$ cat src/rtl/cam_rgb565_capture.sv
// cam_rgb565_capture
//   Deserialises a vsync/href framed RGB565 byte stream into 8-bit R/G/B
//   pixels with a one-cycle done_o strobe, pixel coordinates, frame
//   start/done pulses and a sticky format-error flag.
//
//   Ports:
//     clk, rst                 clock, asynchronous active-high reset
//     cam_vsync_i              frame sync (high during vertical blanking)
//     cam_href_i               line valid (high during active bytes)
//     cam_byte_en_i            one-cycle strobe, cam_data_i valid
//     cam_data_i[7:0]          camera byte
//     red_o/green_o/blue_o     expanded 8-bit colour of the last pixel
//     done_o                   one-cycle pixel valid
//     x_o[XW-1:0], y_o[YW-1:0] coordinates of the pixel on the colour outputs
//     frame_start_o            pulse on vsync falling edge
//     frame_done_o             pulse on vsync rising edge after an active frame
//     err_o                    sticky format error, cleared at frame start
//
//   Build option: CAM_BYTE_SWAP_EN - when defined the first byte of each pair
//   is the low byte and the second the high byte.

module cam_rgb565_capture #(
    parameter int unsigned IMG_WIDTH  = 640,
    parameter int unsigned IMG_HEIGHT = 480,
    parameter int unsigned XW         = 10,
    parameter int unsigned YW         = 9
) (
    input  logic          clk,
    input  logic          rst,
    input  logic          cam_vsync_i,
    input  logic          cam_href_i,
    input  logic          cam_byte_en_i,
    input  logic [7:0]    cam_data_i,
    output logic [7:0]    red_o,
    output logic [7:0]    green_o,
    output logic [7:0]    blue_o,
    output logic          done_o,
    output logic [XW-1:0] x_o,
    output logic [YW-1:0] y_o,
    output logic          frame_start_o,
    output logic          frame_done_o,
    output logic          err_o
);

    localparam logic [XW-1:0] X_END = XW'(IMG_WIDTH);
    localparam logic [YW-1:0] Y_END = YW'(IMG_HEIGHT);

    typedef enum logic [1:0] {
        S_SYNC    = 2'd0,
        S_VBLANK  = 2'd1,
        S_ACTIVE  = 2'd2
    } state_t;

    state_t        state_q, state_d;
    logic          vsync_q, vsync_d;
    logic          href_q, href_d;
    logic          phase_q, phase_d;
    logic [7:0]    hold_q, hold_d;
    logic [XW-1:0] x_q, x_d;
    logic [YW-1:0] y_q, y_d;
    logic [7:0]    red_q, red_d;
    logic [7:0]    green_q, green_d;
    logic [7:0]    blue_q, blue_d;
    logic          done_q, done_d;
    logic [XW-1:0] x_out_q, x_out_d;
    logic [YW-1:0] y_out_q, y_out_d;
    logic          frame_start_q, frame_start_d;
    logic          frame_done_q, frame_done_d;
    logic          err_q, err_d;

    // Pixel assembly from the held byte and the current byte
    logic [7:0] pix_hi;
    logic [7:0] pix_lo;
    logic [4:0] r5;
    logic [5:0] g6;
    logic [4:0] b5;

`ifdef CAM_BYTE_SWAP_EN
    assign pix_hi = cam_data_i;
    assign pix_lo = hold_q;
`else
    assign pix_hi = hold_q;
    assign pix_lo = cam_data_i;
`endif

    assign r5 = pix_hi[7:3];
    assign g6 = {pix_hi[2:0], pix_lo[7:5]};
    assign b5 = pix_lo[4:0];

    logic vsync_rise;
    logic vsync_fall;
    logic href_fall;
    logic byte_ok;

    assign vsync_rise = ~vsync_q & cam_vsync_i;
    assign vsync_fall = vsync_q & ~cam_vsync_i;
    assign href_fall  = href_q & ~cam_href_i;
    assign byte_ok    = cam_href_i & cam_byte_en_i;

    // Next-state and output computation
    always_comb begin
        state_d       = state_q;
        vsync_d       = cam_vsync_i;
        href_d        = cam_href_i;
        phase_d       = phase_q;
        hold_d        = hold_q;
        x_d           = x_q;
        y_d           = y_q;
        red_d         = red_q;
        green_d       = green_q;
        blue_d        = blue_q;
        done_d        = 1'b0;
        x_out_d       = x_out_q;
        y_out_d       = y_out_q;
        frame_start_d = 1'b0;
        frame_done_d  = 1'b0;
        err_d         = err_q;

        case (state_q)
            // Wait for blanking so a partial frame after reset is never captured
            S_SYNC: begin
                if (cam_vsync_i) begin
                    state_d = S_VBLANK;
                end
            end

            S_VBLANK: begin
                if (vsync_fall) begin
                    state_d       = S_ACTIVE;
                    frame_start_d = 1'b1;
                    err_d         = 1'b0;
                    x_d           = '0;
                    y_d           = '0;
                    phase_d       = 1'b0;
                end
            end

            S_ACTIVE: begin
                if (vsync_rise) begin
                    // End of frame wins over any byte on this cycle
                    state_d      = S_VBLANK;
                    frame_done_d = 1'b1;
                    phase_d      = 1'b0;
                    if ((y_q != Y_END) || cam_href_i) begin
                        err_d = 1'b1;
                    end
                end else begin
                    if (byte_ok) begin
                        if (!phase_q) begin
                            hold_d  = cam_data_i;
                            phase_d = 1'b1;
                        end else begin
                            phase_d = 1'b0;
                            if ((x_q < X_END) && (y_q < Y_END)) begin
                                done_d  = 1'b1;
                                red_d   = {r5, r5[4:2]};
                                green_d = {g6, g6[5:4]};
                                blue_d  = {b5, b5[4:2]};
                                x_out_d = x_q;
                                y_out_d = y_q;
                                x_d     = x_q + XW'(1);
                            end else begin
                                err_d = 1'b1;
                            end
                        end
                    end
                    // Line end rules see the result of any capture above
                    if (href_fall) begin
                        if (phase_d || (x_d != X_END)) begin
                            err_d = 1'b1;
                        end
                        phase_d = 1'b0;
                        x_d     = '0;
                        if (y_q != Y_END) begin
                            y_d = y_q + YW'(1);
                        end
                    end
                end
            end

            default: begin
                state_d = S_SYNC;
            end
        endcase
    end

    // State and output registers
    always_ff @(posedge clk or posedge rst) begin
        if (rst) begin
            state_q       <= S_SYNC;
            vsync_q       <= 1'b0;
            href_q        <= 1'b0;
            phase_q       <= 1'b0;
            hold_q        <= '0;
            x_q           <= '0;
            y_q           <= '0;
            red_q         <= '0;
            green_q       <= '0;
            blue_q        <= '0;
            done_q        <= 1'b0;
            x_out_q       <= '0;
            y_out_q       <= '0;
            frame_start_q <= 1'b0;
            frame_done_q  <= 1'b0;
            err_q         <= 1'b0;
        end else begin
            state_q       <= state_d;
            vsync_q       <= vsync_d;
            href_q        <= href_d;
            phase_q       <= phase_d;
            hold_q        <= hold_d;
            x_q           <= x_d;
            y_q           <= y_d;
            red_q         <= red_d;
            green_q       <= green_d;
            blue_q        <= blue_d;
            done_q        <= done_d;
            x_out_q       <= x_out_d;
            y_out_q       <= y_out_d;
            frame_start_q <= frame_start_d;
            frame_done_q  <= frame_done_d;
            err_q         <= err_d;
        end
    end

    assign red_o         = red_q;
    assign green_o       = green_q;
    assign blue_o        = blue_q;
    assign done_o        = done_q;
    assign x_o           = x_out_q;
    assign y_o           = y_out_q;
    assign frame_start_o = frame_start_q;
    assign frame_done_o  = frame_done_q;
    assign err_o         = err_q;

endmodule

$ cat config.mk
export PLATFORM = ihp-sg13g2
export DESIGN_NAME = cam_rgb565_capture
export DESIGN_NICKNAME = d
export VERILOG_FILES = /design/src/rtl/cam_rgb565_capture.sv
export SDC_FILE = /design/constraint.sdc
export NUM_CORES = 1
export LEC_CHECK = 0
export BUFFER_PORTS_ARGS = -buffer_cell sg13g2_buf_2
export CORE_UTILIZATION = 30
export CTS_CLUSTER_SIZE = 4
export DETAILED_ROUTE_END_ITERATION = 8
export PLACE_DENSITY = 0.48
export SETUP_SLACK_MARGIN = 0.5
export SYNTH_ARGS = -nofsm -noshare
export SYNTH_HDL_FRONTEND = slang
export SYNTH_SLANG_ARGS = --single-unit
$ cat constraint.sdc
create_clock -name clk -period 1.65 [get_ports clk]
set_clock_uncertainty 0.1 [all_clocks]
set_input_delay 0.2475 -clock clk [delete_from_list [all_inputs] [get_ports clk]]
set_output_delay 0.2475 -clock clk [all_outputs]
set_load 0.1 [all_outputs]
# Word level (Yosys, flattened, before mapping)
# Cells that the tools add are included.
dict set report totals {
  regBits 79
  inputBits 13
  out_inout_bits 47
  word_cells 95
}
dict set report op_classes {
  add_sub_neg 2
  order_cmp 2
  eq_ne 11
  n_mux 43
  bitwise_logic 9
  n_reduce_logical 12
}
# op n
set ops {}
lappend ops {{10-bit 2-to-1 mux} 8}
lappend ops {{9-bit 2-to-1 mux} 4}
lappend ops {{1-bit 2-to-1 mux} 23}
lappend ops {{10-bit one-hot mux with 2 select lines} 1}
lappend ops {{9-bit one-hot mux with 2 select lines} 1}
lappend ops {{2-bit inequality test, second input constant} 6}
lappend ops {{10-bit by 1-bit adder with 10-bit output, second input constant} 1}
lappend ops {{10-bit less-than comparator, second input constant} 1}
lappend ops {{10-bit inequality test, second input constant} 1}
lappend ops {{5-bit AND reduction} 2}
lappend ops {{9-bit by 1-bit adder with 9-bit output, second input constant} 1}
lappend ops {{9-bit less-than comparator, second input constant} 1}
lappend ops {{9-bit inequality test, second input constant} 1}
lappend ops {{3-bit AND reduction} 3}
lappend ops {{2-bit 2-to-1 mux} 3}
lappend ops {{2-bit one-hot mux with 3 select lines} 1}
lappend ops {{1-bit inverter} 5}
lappend ops {{1-bit bitwise AND} 4}
lappend ops {{1-bit one-hot mux with 2 select lines} 2}
lappend ops {{4-bit AND reduction} 1}
lappend ops {{3-bit inequality test, second input constant} 1}
lappend ops {{2-bit by 1-bit equality test with 1-bit output, second input constant} 1}
lappend ops {{2-bit equality test, second input constant} 1}
lappend ops {{2-bit logical NOT} 1}
lappend ops {{other kinds (4)} 5}

# Longest topological paths before layout
# Gate-level depths: netlist of run 1.
dict set report logic_depth {
  word_depth 13
  mapped_depth 8
  ltp_nobuf 5
}

# Worst setup path before layout of run 1
# Ideal clock, no wire load.
dict set report synth_timing {
  path_type {input-to-reg}
  start {input port cam_byte_en_i}
  end {register blue_q[2], in the netlist blue_o[2]}
  setup_time_ps 126
  arrival_time_ps 1105
  required_ps 1424
  path_slack_ps 319
  path_stages 8
  path_buffers 4
  path_cell_list {and3_1 > buf_2 > and3_1 > buf_4 > nor2b_2 > buf_8 > buf_16 > mux2_1}
}
dict set report synth_between {
  elab_chain_cells 2
}
# item line_no
set synth_lines {}
lappend synth_lines {{start: declaration} 32} ;# input logic cam_byte_en_i,
lappend synth_lines {{1-bit bitwise AND} 98} ;# assign byte_ok = cam_href_i & cam_byte_en_i;
lappend synth_lines {{5-bit AND reduction (no source line)} n/a}
lappend synth_lines {{end signal: assignment} 216} ;# blue_q <= blue_d;
lappend synth_lines {{end: declaration} 63} ;# logic [7:0] blue_q, blue_d;
# Every way passes these cells.
# A chain may end at the register's enable or synchronous reset.

# Worst setup path in the final report of run 1
dict set report layout_timing {
  start {register x_q[7]}
  end {register red_q[5], in the netlist red_o[5]}
}
dict set report layout_between {
  elab_chain_cells 3
}
# item line_no
set layout_lines {}
lappend layout_lines {{start: declaration} 59} ;# logic [XW-1:0] x_q, x_d;
lappend layout_lines {{start signal: assignment} 195} ;# x_q <= '0;
lappend layout_lines {{start signal: assignment} 212} ;# x_q <= x_d;
lappend layout_lines {{10-bit less-than comparator} 154} ;# if ((x_q < X_END) && (y_q < Y_END)) begin
lappend layout_lines {{1-bit logical AND} 154}
lappend layout_lines {{5-bit AND reduction (no source line)} n/a}
lappend layout_lines {{end signal: assignment} 214} ;# red_q <= red_d;
lappend layout_lines {{end: declaration} 61} ;# logic [7:0] red_q, red_d;
# Every way passes these cells.

==> results of run 1 <==
## cell usage in the layout (no fill, tap or decap), types with 4 or more instances in the layout
cell	n
buf_1	50
buf_2	73
nor2_1	9
nand4_1	7
o21ai_1	21
nor2b_2	4
buf_8	10
nand2_1	13
inv_1	17
a21oi_1	6
buf_16	17
nand3_1	5
dfrbpq_2	12
dfrbpq_1	59
nand2b_1	6
a21oi_2	5
and2_1	6
mux2_1	43
nor4_2	4
## worst max-delay path: stages, from the launching register on
cell and delay [ns]:
dfrbpq_2 0.18, o21ai_1 0.16, and3_1 0.19, nor2b_2 0.16
buf_8 0.12, buf_8 0.09, mux2_1 0.15
## final cells by class
class / instances / area (um^2) / share of cell area [%]
sequential: 71 / 3500 / 44.49
multi-input combinational: 170 / 2148 / 27.31
timing repair buffer: 138 / 1359 / 17.27
clock buffer: 17 / 749.3 / 9.525
inverter: 10 / 61.69 / 0.7841
clock inverter: 9 / 48.99 / 0.6227
## repair_timing
action / in CTS / in global routing
pin swaps: 26 / 22
setup buffers: 31 / 14
hold buffers: 2 / 0
hold endpoints to repair: 2 / 0
endpoints found under the setup margin: 65 / 65
gates resized for setup: 41 / 18
## registers in the layout, indices dropped and copies added (netlist names), 2 cells and up
| signal | flops |
|---|---|
| state_q | 2 |
| y_o | 9 |
| y_q | 9 |
| x_q | 10 |
| green_o | 6 |
| hold_q | 8 |
| x_o | 10 |
| red_o | 5 |
| blue_o | 5 |
## stage by stage
stage               power (W)  hold slack [ns]  utilization, %
finish               0.005001          0.05130           41.39
global route         0.005139          0.03040           41.39
CTS                  0.005011          0.02493           40.29
detailed placement   0.002894           0.1833           33.61
global placement     0.002895           0.1829           33.61
floorplan            0.002809           0.1797               -
## layer usage
layer,wire length (um),vias to the layer above,track usage (%)
Metal4,149,0,0
Metal1,-,1296,-
Metal3,5245,36,8.555
Metal2,6064,1127,12.87
Metal5,0,-,0
## power by group through the flow
stage	Clock, W	Combinational (W)	Sequential [W]
after floorplan	0	0.000174	0.00264
after global placement	0	0.000342	0.00255
after detailed placement	0	0.000337	0.00256
after CTS	0.00211	0.000369	0.00254
after global routing	0.00217	0.000424	0.00255
final	0.00207	0.000393	0.00254
## worst max path at each step
| stage | depth (start not counted) | endpoint |
|---|---|---|
| global placement | 7 | x_q[9] |
| floorplan | 8 | blue_o[2] |
| CTS | 6 | y_o[3] |
| finish | 6 | red_o[5] |
| detailed placement | 7 | x_q[9] |
| global route | 6 | y_o[3] |
## kinds of logic (layout without fill, tap and decap cells)
family / Yosys count / in the layout / synth area share, %
and+or+nand+nor: 85 / 85 / 14.54
AOI/OAI and AO/OA: 39 / 39 / 6.389
muxes: 43 / 43 / 13.28
buffers and inverters: 28 / 174 / 5.866
DFF: 71 / 71 / 59.19
xor gates and xnor gates: 3 / 3 / 0.7410
==> summary by stage, run 1 <==
Outcome
The flow ran to the end, but the final reports show violations. The checks that failed: fanout limit.

Power and ir drop
The internal power is roughly 0.004 W. For this design the static power due to leakage is around 760 nW. The clock network is responsible for 41.4% of the overall power.

Combinational logic is responsible for approximately 8% of the overall power. In this run the power spent charging and discharging nets is between 0.0008 and 0.0009 W. The power density over the cells is roughly 640 nW/um^2. The peak supply drop is ~4.7 mV. The sequential share of power is between 50% and 60%. The proportion of total power due to net switching is 17.92%.

Detailed routing
The total wirelength of the detailed-routed design is roughly 11000 um. Detailed routing inserted a total of between 2000 and 2500 vias. The number of iterations in the first detailed-routing pass is 4.

Dividing the detail-routed wire length by the instance count gives between 20 and 30 um. For this block, the initial DRC count from the detailed router was approximately 150. The via density per instance is about 5.9. The remaining antenna violation count after routing is 0. The remaining routing DRC violations is 0.

Timing
The total negative setup slack is 0 ns. In this run the tightest slew margin relative to its limit is between 90% and 100%. The number of slew-limit violations in the final report is 0. Derived from the worst setup path, the maximum achievable clock frequency is between 700 and 800 MHz. For the pin with the worst max-slew slack, the measured transition is 0.2320 ns. Setup repair after global routing could not meet its margin everywhere.

The worst path in the final design needs a cycle of around 1.3 ns, including I/O delays and setup. The final worst-path cycle share is approximately 77%. The max-fanout violation count is 1. The smallest setup slack after layout is ~0.38 ns. Setup violations remaining at the end of the flow were counted as 0.

The number of failing hold endpoints at the final stage came to 0.

Synth
The count of state elements after synthesis is 71. Counting instances in the post-synthesis netlist gives the leading cell types as dfrbpq_1, mux2_1, o21ai_1. The most instantiated library cell after synthesis is dfrbpq_1. The average size of a mapped cell is about 22 um^2. The synthesized design devotes to its leading area cell type between 50% and 60% of total area. In the synthesized netlist the dominant register cell turns out to be dfrbpq_1. Synthesis handed over a netlist of between 200 and 300 instances. Sorting the synthesized cells by area gives the leading types as dfrbpq_1, mux2_1, o21ai_1.

The share of synthesized area occupied by flip-flops and latches is roughly three fifths. The number of library cell types mapped by synthesis is 36. The number of nets handed over by synthesis was 282. The dominant cell type by area after synthesis is dfrbpq_1.

Summing every instance area after synthesis gives ~5900 um^2. For this run, the number of Yosys warnings is 1.

Global route
The number of antenna violations at the first check in global routing is 0. The via count of the first global-routing pass is around 2600. The pin count of the biggest net entering global routing is 17. In the global route stage, overall resource usage came out at under 10%. The global-route congestion overflow total is 0. The first global-routing pass estimated between 15000 and 20000 um of wire.

Die
The die is about 170 um tall. The core area is 19010 um^2. The number of top-level pins is 60. The total number of placement rows is 36. The initial standard-cell utilization of the core is between 30% and 40%.

The die area is ~30000 um^2. The floorplan step set the die width to ~170 um. During tapcell insertion the tool placed 0 well taps.

Clock network
After clock tree synthesis, the clock-pin slew on the worst setup and hold paths is 0.03 ns. The number of buffers added by the clock tree synthesis step is 17. The clock root buffer master is buf_8.

TritonCTS built the clock tree. In this run the number of H-tree levels came out at 4. In this run the deepest clock path goes through 2 buffers.

The clock insertion delay at the later pin of the skew report is between 0.2 and 0.3 ns. The clock sink count is between 70 and 80.

Final layout
The total of fill cells in the finished design is 1146. The repair_antennas step left the layout with diodes totalling 0. The final layout net count is 421. The area growth from synthesis to layout is 33.87%. The finished layout holds 415 standard cells, fillers aside. Cells with a size suffix above 1 make up between 30% and 40% of the layout. The post-route cell area is between 7000 and 8000 um^2.

Setup path
By startpoint and endpoint, the worst setup path is classified as reg2reg. The kind of end point of the critical path is a register. The slack of the worst reg-to-reg path is approximately 0.38 ns. In this run the worst path has a maximum fanout of 8. For the worst setup path, the data arrival time is between 1 and 1.5 ns. The data required time at the worst endpoint is 1.73 ns. In this run the worst setup path begins at x_q[7]. The number of cells traversed by the worst register-to-register path is 6. The nature of the critical path startpoint is a register.

The end of the worst register-to-register path is red_o[5]. The worst flop-to-flop path startpoint is x_q[7].

Hold path
The hold path startpoint is cam_data_i[4]. The worst hold path passes through 2 cells. The path category of the worst min-delay check is in2reg. The sink of the worst hold path is blue_o[2].

Placement
Port buffering added slightly below 60 buffers. The placed instances occupy a cell area of around 6400 um^2. After detailed placement, the design holds a cell count of approximately 340.

The estimated wirelength of the detail-placed design is approximately 8000 um. The routability congestion estimate from global placement is approximately 0.46. The pre-CTS worst setup slack is ~0.18 ns.

Job
The tool flagged a number of max-cap violations equal to 0.
No activity file was read; power rests on OpenSTA's default activity.
==> inputs of run 2 (changes only) <==
--- a/config.mk
+++ b/config.mk
@@ -9,7 +9,7 @@
 export CORE_UTILIZATION = 30
 export CTS_CLUSTER_SIZE = 4
 export DETAILED_ROUTE_END_ITERATION = 8
-export PLACE_DENSITY = 0.48
+export PLACE_DENSITY = 0.47
 export SETUP_SLACK_MARGIN = 0.5
 export SYNTH_ARGS = -nofsm -noshare
 export SYNTH_HDL_FRONTEND = slang
==> constraint.sdc (replaced) <==
create_clock -name clk -period 1.3 [get_ports clk]
set_clock_uncertainty 0.1 [all_clocks]
set_input_delay 0.195 -clock clk [delete_from_list [all_inputs] [get_ports clk]]
set_output_delay 0.195 -clock clk [all_outputs]
set_load 0.1 [all_outputs]
==> run 2 against run 1 <==
Compared with the run above:
- the run still ends with fanout limit unresolved
- sequential share of layout area shrank 10 points
- cell count grew 12%
- sequential cell count is the same
- combinational power grew 84%
- non-clock buffer count grew 45
- register-to-register slack lost 0.36 ns
- power grew 34%
- routed wire length grew 13%
- clock power grew 31%
- global-route usage grew 0.46 points
==> summary by stage, run 2 (same netlist as run 1, synthesis figures left out) <==
Outcome
The flow ran to the end, but the final reports show violations. The checks that failed: fanout limit.

Global route
The global-route wire length before repair was 19520 um (+8.3%). The pin count of the biggest net entering global routing is 17 (unchanged). The global router's overall resource usage is 5.704% (+0.46 points). The number of antenna violations at the first check in global routing is 0 (unchanged). The global-route congestion overflow total is 0 (unchanged). The via count of the first global-routing pass is 2781 (+5.0%).

Setup path
The kind of end point of the critical path is a register. The data required time at the worst endpoint is 1.37 ns (-0.36 ns). The arrival time at the worst endpoint is 1.35 ns (about the same). The worst setup path is launched from a register. The maximum net fanout on the critical path is 6 (-2).

The start-to-end type of the worst setup path is reg2reg.

Detailed routing
The number of vias in the routed layout was 2573 (+4.6%). The total wirelength of the detailed-routed design came to 12900 um (+13%). The remaining routing DRC violations was 0 (unchanged). The count of routing violations after the opening detailed-route iteration came to 110 (-25%). The via density per instance is 5.533 (-6.6%). The remaining antenna violation count after routing is 0 (unchanged). The post-detailed-route wirelength per cell is 27.74 um (+0.48%). The number of iterations in the first detailed-routing pass is 4 (unchanged).

Die
The initial standard-cell utilization of the core was 30.92% (unchanged). The tapcell count came to 0 (unchanged). The total number of placement rows was 36 (unchanged). The number of top-level pins is 60 (unchanged).

The die area is 30610 um^2 (unchanged). The vertical die dimension came to 175.0 um (unchanged). The core area came to 19010 um^2 (unchanged). The horizontal die dimension is 175.0 um (unchanged).

Final layout
The share of final-layout standard cells stronger than drive strength 1 came to 44.09% (+9.9 points). Leaving out fill and tap cells, the most frequent cells in the layout are buf_1, buf_16, dfrbpq_2. The final cell utilization of the core came to 54.39% (+13 points). The final layout net count is 466 (+11%).

The most common cell after layout, fill and taps aside is buf_1. The signed area change from the synthesized netlist to the final layout is 75.92%. The number of diodes is 0 (unchanged).

Clock network
The clock tree from TritonCTS is built. The clock sink count is 71 (unchanged). The count of H-tree levels built during CTS came to 4 (unchanged).

The clock insertion delay at the later pin of the skew report came to 0.29 ns (about the same). The clock root buffer master is buf_8. The clock-pin slew reported for the worst setup and hold paths after clock tree synthesis is 0.03 ns (about the same).

The number of buffers added by the clock tree synthesis step is 17 (unchanged). The buffer depth of the longest clock path was 2 (unchanged).

Power and ir drop
The internal power is 0.005457 W (+33%). The relative contribution of combinational cells to total power is 10.8% (+2.9 points). The power density over the cells was 646.4 nW/um^2 (+1.7%). The peak supply drop is 7.812 mV (+66%). The proportion of total power due to net switching is 18.32% (+0.41 points). The sequential share of power was 48.7% (-2.0 points). The share of total power in the clock network is 40.5% (-0.9 points). The total power of the final layout is 0.006682 W (+34%).

The leakage power summed over all cells is 689.4 nW (-8.8%). The net switching power of the design came to 0.001225 W (+37%).

Timing
The actual slew at the worst max-slew pin is 0.2071 ns (-0.02487 ns). The number of slew-limit violations in the final report was 0 (unchanged). The final-layout worst hold slack is 0.01432 ns (-0.03698 ns). The max-fanout violation count is 1 (unchanged). The time the final worst path needs with I/O delays and setup is 1.279 ns (+0.01102 ns). The number of failing hold endpoints at the final stage is 0 (unchanged).

The total negative setup slack is 0 ns (unchanged). The final worst-path cycle share is 98.40% (+22 points). The smallest setup slack after layout is 0.02084 ns (-0.3610 ns). Setup repair after global routing could not meet its margin everywhere. The maximum operating frequency is 781.8 MHz (-0.86%).

The setup violation total in the final timing report is 0 (unchanged). The normalized max-slew margin is 91.74% (+0.99 points).

Hold path
In this run the worst hold path is classified as in2reg.

Placement
The routability congestion estimate from global placement is 0.4585 (+0.68%). The estimated wirelength of the detail-placed design is 8303 um (+3.7%). The count of input and output buffers was 59 (unchanged).

The pre-CTS worst setup slack was -0.07424 ns (-0.2509 ns).

Job
The max-cap check violation count is 0 (unchanged).
-- run 2: metrics by stage --
stage                     cell area [um^2]  cells
after detailed placement              6690    366
final                                10340    465
after global placement                6690    366
after CTS                             9663    449
after floorplan                       6107    269
after global routing                 10340    465
-- run 2: what timing repair did --
action / CTS / global route
resized for setup: 196 / 55
hold buffers: 9 / 0
pin swaps: 19 / 23
endpoints found under the setup margin: 116 / 116
setup buffers: 43 / 16
endpoints found under the hold margin: 15 / 0
gates cloned: 0 / 0
-- run 2: worst paths after layout --
check	start	to	slack [ns]	depth (start not counted)
hold reg to reg	hold_q[1]	green_o[6]	0.21	1
setup / recovery	x_q[7]	blue_o[6]	0.02	6
hold / removal	cam_href_i	href_q	0.01	2
max in group asynchronous	rst	x_q[7]	0.71	4
min in group asynchronous	rst	y_q[5]	0.15	3
setup reg to reg	x_q[7]	blue_o[6]	0.02	6
-- run 2: power by group through the flow --
stage | logic [W] | clock network, W | registers [W]
global placement | 0.000467 | 0 | 0.00324
finish | 0.000724 | 0.00271 | 0.00325
floorplan | 0.000242 | 0 | 0.00335
global route | 0.000766 | 0.00285 | 0.00326
CTS | 0.000649 | 0.00275 | 0.00324
detailed placement | 0.000464 | 0 | 0.00325
-- run 2: worst max-delay path: stages, from the launching register on --
cell,delay [ns]
dfrbpq_2,0.19
o21ai_1,0.15
and3_1,0.18
nor2b_2,0.16
buf_8,0.13
buf_2,0.10
mux2_1,0.17
-- run 2: area by class of cell --
| type | count | area [um^2] |
|---|---|---|
| clock buffers | 22 | 785.6 |
| clock inverters | 9 | 48.99 |
| fillers | 940 | 8669 |
| inverters | 10 | 83.46 |
| multi-input cells | 170 | 2201 |
| flip-flops and latches | 71 | 3560 |
| repair buffers | 183 | 3660 |
-- run 2: layer usage --
metal | routed length, um | share of wire [%] | global-route usage [%]
Metal2 | 6810 | 53 | 13.52
Metal3 | 6068 | 47 | 9.684
Metal4 | 22 | 0.17 | 0
Metal5 | 0 | 0 | 0
==> inputs of run 3 (changes only) <==
--- a/config.mk
+++ b/config.mk
@@ -5,11 +5,12 @@
 export SDC_FILE = /design/constraint.sdc
 export NUM_CORES = 1
 export LEC_CHECK = 0
-export BUFFER_PORTS_ARGS = -buffer_cell sg13g2_buf_2
+export CAP_MARGIN = 20
 export CORE_UTILIZATION = 30
 export CTS_CLUSTER_SIZE = 4
 export DETAILED_ROUTE_END_ITERATION = 8
-export PLACE_DENSITY = 0.47
+export DONT_BUFFER_PORTS = 1
+export PLACE_DENSITY = 0.43
 export SETUP_SLACK_MARGIN = 0.5
 export SYNTH_ARGS = -nofsm -noshare
 export SYNTH_HDL_FRONTEND = slang
==> run 3 against run 2 <==
Compared with the run above:
- the run still ends with fanout limit unresolved
- sequential share of layout area increased by 1.9 points
- via count shrank 1.7%
- non-clock buffer count decreased by 26
- register-to-register slack improved by 0.02 ns
- critical path depth did not move
- clock power about the same
- first-iteration DRC count shrank 5.5%
- routed wire length decreased by 2.2%
- largest power group unchanged
- core utilization fell by 2.7 points
- die area did not move
==> summary by stage, run 3 (same netlist as run 1, synthesis figures left out) <==
Timing
The number of slew-limit violations in the final report is 0 (unchanged). The setup violation total in the final timing report was 0 (unchanged). The normalized max-slew margin is 89.74% (-2.0 points).

The time the final worst path needs with I/O delays and setup was 1.263 ns (-0.01608 ns). The max-fanout violation count is 1 (unchanged). The maximum operating frequency is 791.7 MHz (+1.3%). Setup repair after global routing could not meet its margin everywhere. The actual slew at the worst max-slew pin was 0.2573 ns (+0.05022 ns). The final worst-path cycle share came to 97.16% (-1.2 points).

The number of failing hold endpoints at the final stage was 0 (unchanged).

Power and ir drop
The power density over the cells came to 674.7 nW/um^2 (+4.4%). The leakage power summed over all cells was 700.7 nW (+1.6%). The total power of the final layout was 0.006622 W (-0.90%). The peak supply drop is 10.16 mV (+30%).

Clock network
The number of buffers added by the clock tree synthesis step is 17 (unchanged). TritonCTS built the clock tree. The buffer depth of the longest clock path was 2 (unchanged). The clock root buffer master is buf_8. The clock-pin slew reported for the worst setup and hold paths after clock tree synthesis is 0.03 ns (about the same). The clock sink count is 71 (unchanged).

The clock insertion delay at the later pin of the skew report is 0.29 ns (about the same). The count of H-tree levels built during CTS is 4 (unchanged).

Detailed routing
The highest metal layer carrying signal wires in the routed design is Metal5. The wire length on Metal2 was 6664 um (-2.1%). The remaining routing DRC violations is 0 (unchanged). The remaining antenna violation count after routing is 0 (unchanged).

The post-detailed-route wirelength per cell was 28.69 um (+3.4%). The number of iterations in the first detailed-routing pass is 4 (unchanged). The Metal3 wire length is 5779 um (-4.8%). The number of vias in the routed layout came to 2530 (-1.7%).

The count of routing violations after the opening detailed-route iteration is 104 (-5.5%). The total wirelength of the detailed-routed design is 12620 um (-2.2%). The via density per instance is 5.750 (+3.9%). The amount of wire on Metal4 after detailed routing is 159 um (+620%).

Die
The number of top-level pins came to 60 (unchanged). The core area is 19010 um^2 (unchanged). The initial standard-cell utilization of the core came to 30.92% (unchanged). The vertical die dimension came to 175.0 um (unchanged). The total number of placement rows is 36 (unchanged). The horizontal die dimension is 175.0 um (unchanged). The die area is 30610 um^2 (unchanged). The tapcell count came to 0 (unchanged).

Setup path
The kind of end point of the critical path is a register. The critical path buffer and inverter count is 2 (unchanged). The maximum net fanout on the critical path is 8 (+2).

The critical path's slowest cell is and3_1. Among cell families on the critical path, the largest total delay comes from simple AND/OR/NAND/NOR gates. The critical path's largest stage delay is 0.19 ns (about the same).

The most numerous cell type found on the critical path is buf_16. The start-to-end type of the worst setup path is reg2reg. The arrival time at the worst endpoint was 1.34 ns (about the same).

The worst setup path is launched from a register. The signal on the critical path passes through o21ai_1 > and3_1 > nor2b_2 > buf_16 > buf_16 > mux2_1. The data required time at the worst endpoint came to 1.37 ns (about the same).

Outcome
The flow ran to the end, but the final reports show violations. The checks that failed: fanout limit.

Final layout
Leaving out fill and tap cells, the most frequent cells in the layout are buf_1, buf_16, dfrbpq_2. The number of diodes is 0 (unchanged). The post-route cell area was 9816 um^2 (-5.1%). The final layout net count is 440 (-5.6%). Leaving out fill and tap cells, the most frequent cell in the layout is buf_1. The multi-input gate area in the final layout is 2163 um^2 (-1.7%). Relative to the synthesized area, the layout overhead comes to 67.03%. The total of fill cells in the finished design came to 999 (+6.3%). The share of final-layout standard cells stronger than drive strength 1 is 39.09% (-5.0 points).

The sequential standard cell area is 3563 um^2 (+0.10%).

Placement
The routability congestion estimate from global placement is 0.4627 (+0.92%). The post-placement cell area is 6583 um^2 (-1.6%). The count of input and output buffers is 0 (-100%). The estimated wirelength of the detail-placed design is 7883 um (-5.1%).

Global route
The via count of the first global-routing pass is 2746 (-1.3%). The global-route congestion overflow total is 0 (unchanged). The global router's overall resource usage is 5.649% (-0.055 points). The global-route wire length before repair is 19140 um (-2.0%). The pin count of the biggest net entering global routing came to 17 (unchanged).

The number of antenna violations at the first check in global routing is 0 (unchanged).

Job
The max-cap check violation count is 0 (unchanged).

Hold path
The min-delay analysis places its worst path in the category in2async.
==> run 3: cell types whose count changed in the layout (fill, tap and decap cells not counted), moves of 4 or more <==
cell	before	now
buf_2	33	15
buf_16	65	58
a21oi_1	4	8
a21oi_2	7	3
==> run 3: cell type report <==
cell class | instances | share of cell area, %
flip-flops and latches | 71 | 36.30
repair buffers | 157 | 32.09
multi-input cells | 170 | 22.03
clock buffers | 23 | 8.078
inverters | 10 | 0.9982
clock inverters | 9 | 0.4991
==> run 3: metrics by stage <==
stage               util (%)  hold WS [ns]  cells  setup slack, ns  setup TNS, ns
floorplan                  -        0.1272    269          0.03181              0
global route           51.64      0.004816    440         -0.04772         -1.092
finish                 51.64       0.02198    440          0.03692              0
CTS                    49.41      0.003300    428          0.08151              0
detailed placement     34.63        0.1283    338         -0.02974       -0.05027
global placement       34.63        0.1283    338         -0.03053       -0.03417
==> run 3: worst register-to-register path: stages, from the launching register on <==
cell	delay, ns
dfrbpq_2	0.18
o21ai_1	0.12
and3_1	0.19
nor2b_2	0.19
buf_16	0.13
buf_16	0.08
mux2_1	0.15
==> run 3: where the power goes <==
| group | internal (W) | switching [W] |
|---|---|---|
| registers | 0.00318 | 0.0000858 |
| logic | 0.000319 | 0.000317 |
| clock network | 0.00191 | 0.000811 |
| total | 0.00541 | 0.00121 |
==> run 3: per-layer routing <==
metal / up-vias / GRT usage (%)
Metal5: - / 0
Metal4: 4 / 0
Metal3: 40 / 9.334
Metal2: 1146 / 13.73
Metal1: 1340 / -
==> run 3: final timing paths <==
check	from	slack, ns	cells after the start	end
min	rst	0.02	2	hold_q[7]
max reg2reg	x_q[7]	0.04	6	y_o[1]
max	x_q[7]	0.04	6	y_o[1]
min reg2reg	hold_q[2]	0.21	1	green_o[1]
max in group asynchronous	rst	0.77	3	x_q[3]
min in group clk	cam_vsync_i	0.04	3	frame_start_o
==> run 3: timing repair <==
item                                    in CTS  in global routing
pin swaps                                   15                 12
hold buffers                                10                  0
setup buffers                               48                 12
endpoints found under the setup margin     114                116
endpoints found under the hold margin       19                  0
resized for setup                          163                 34
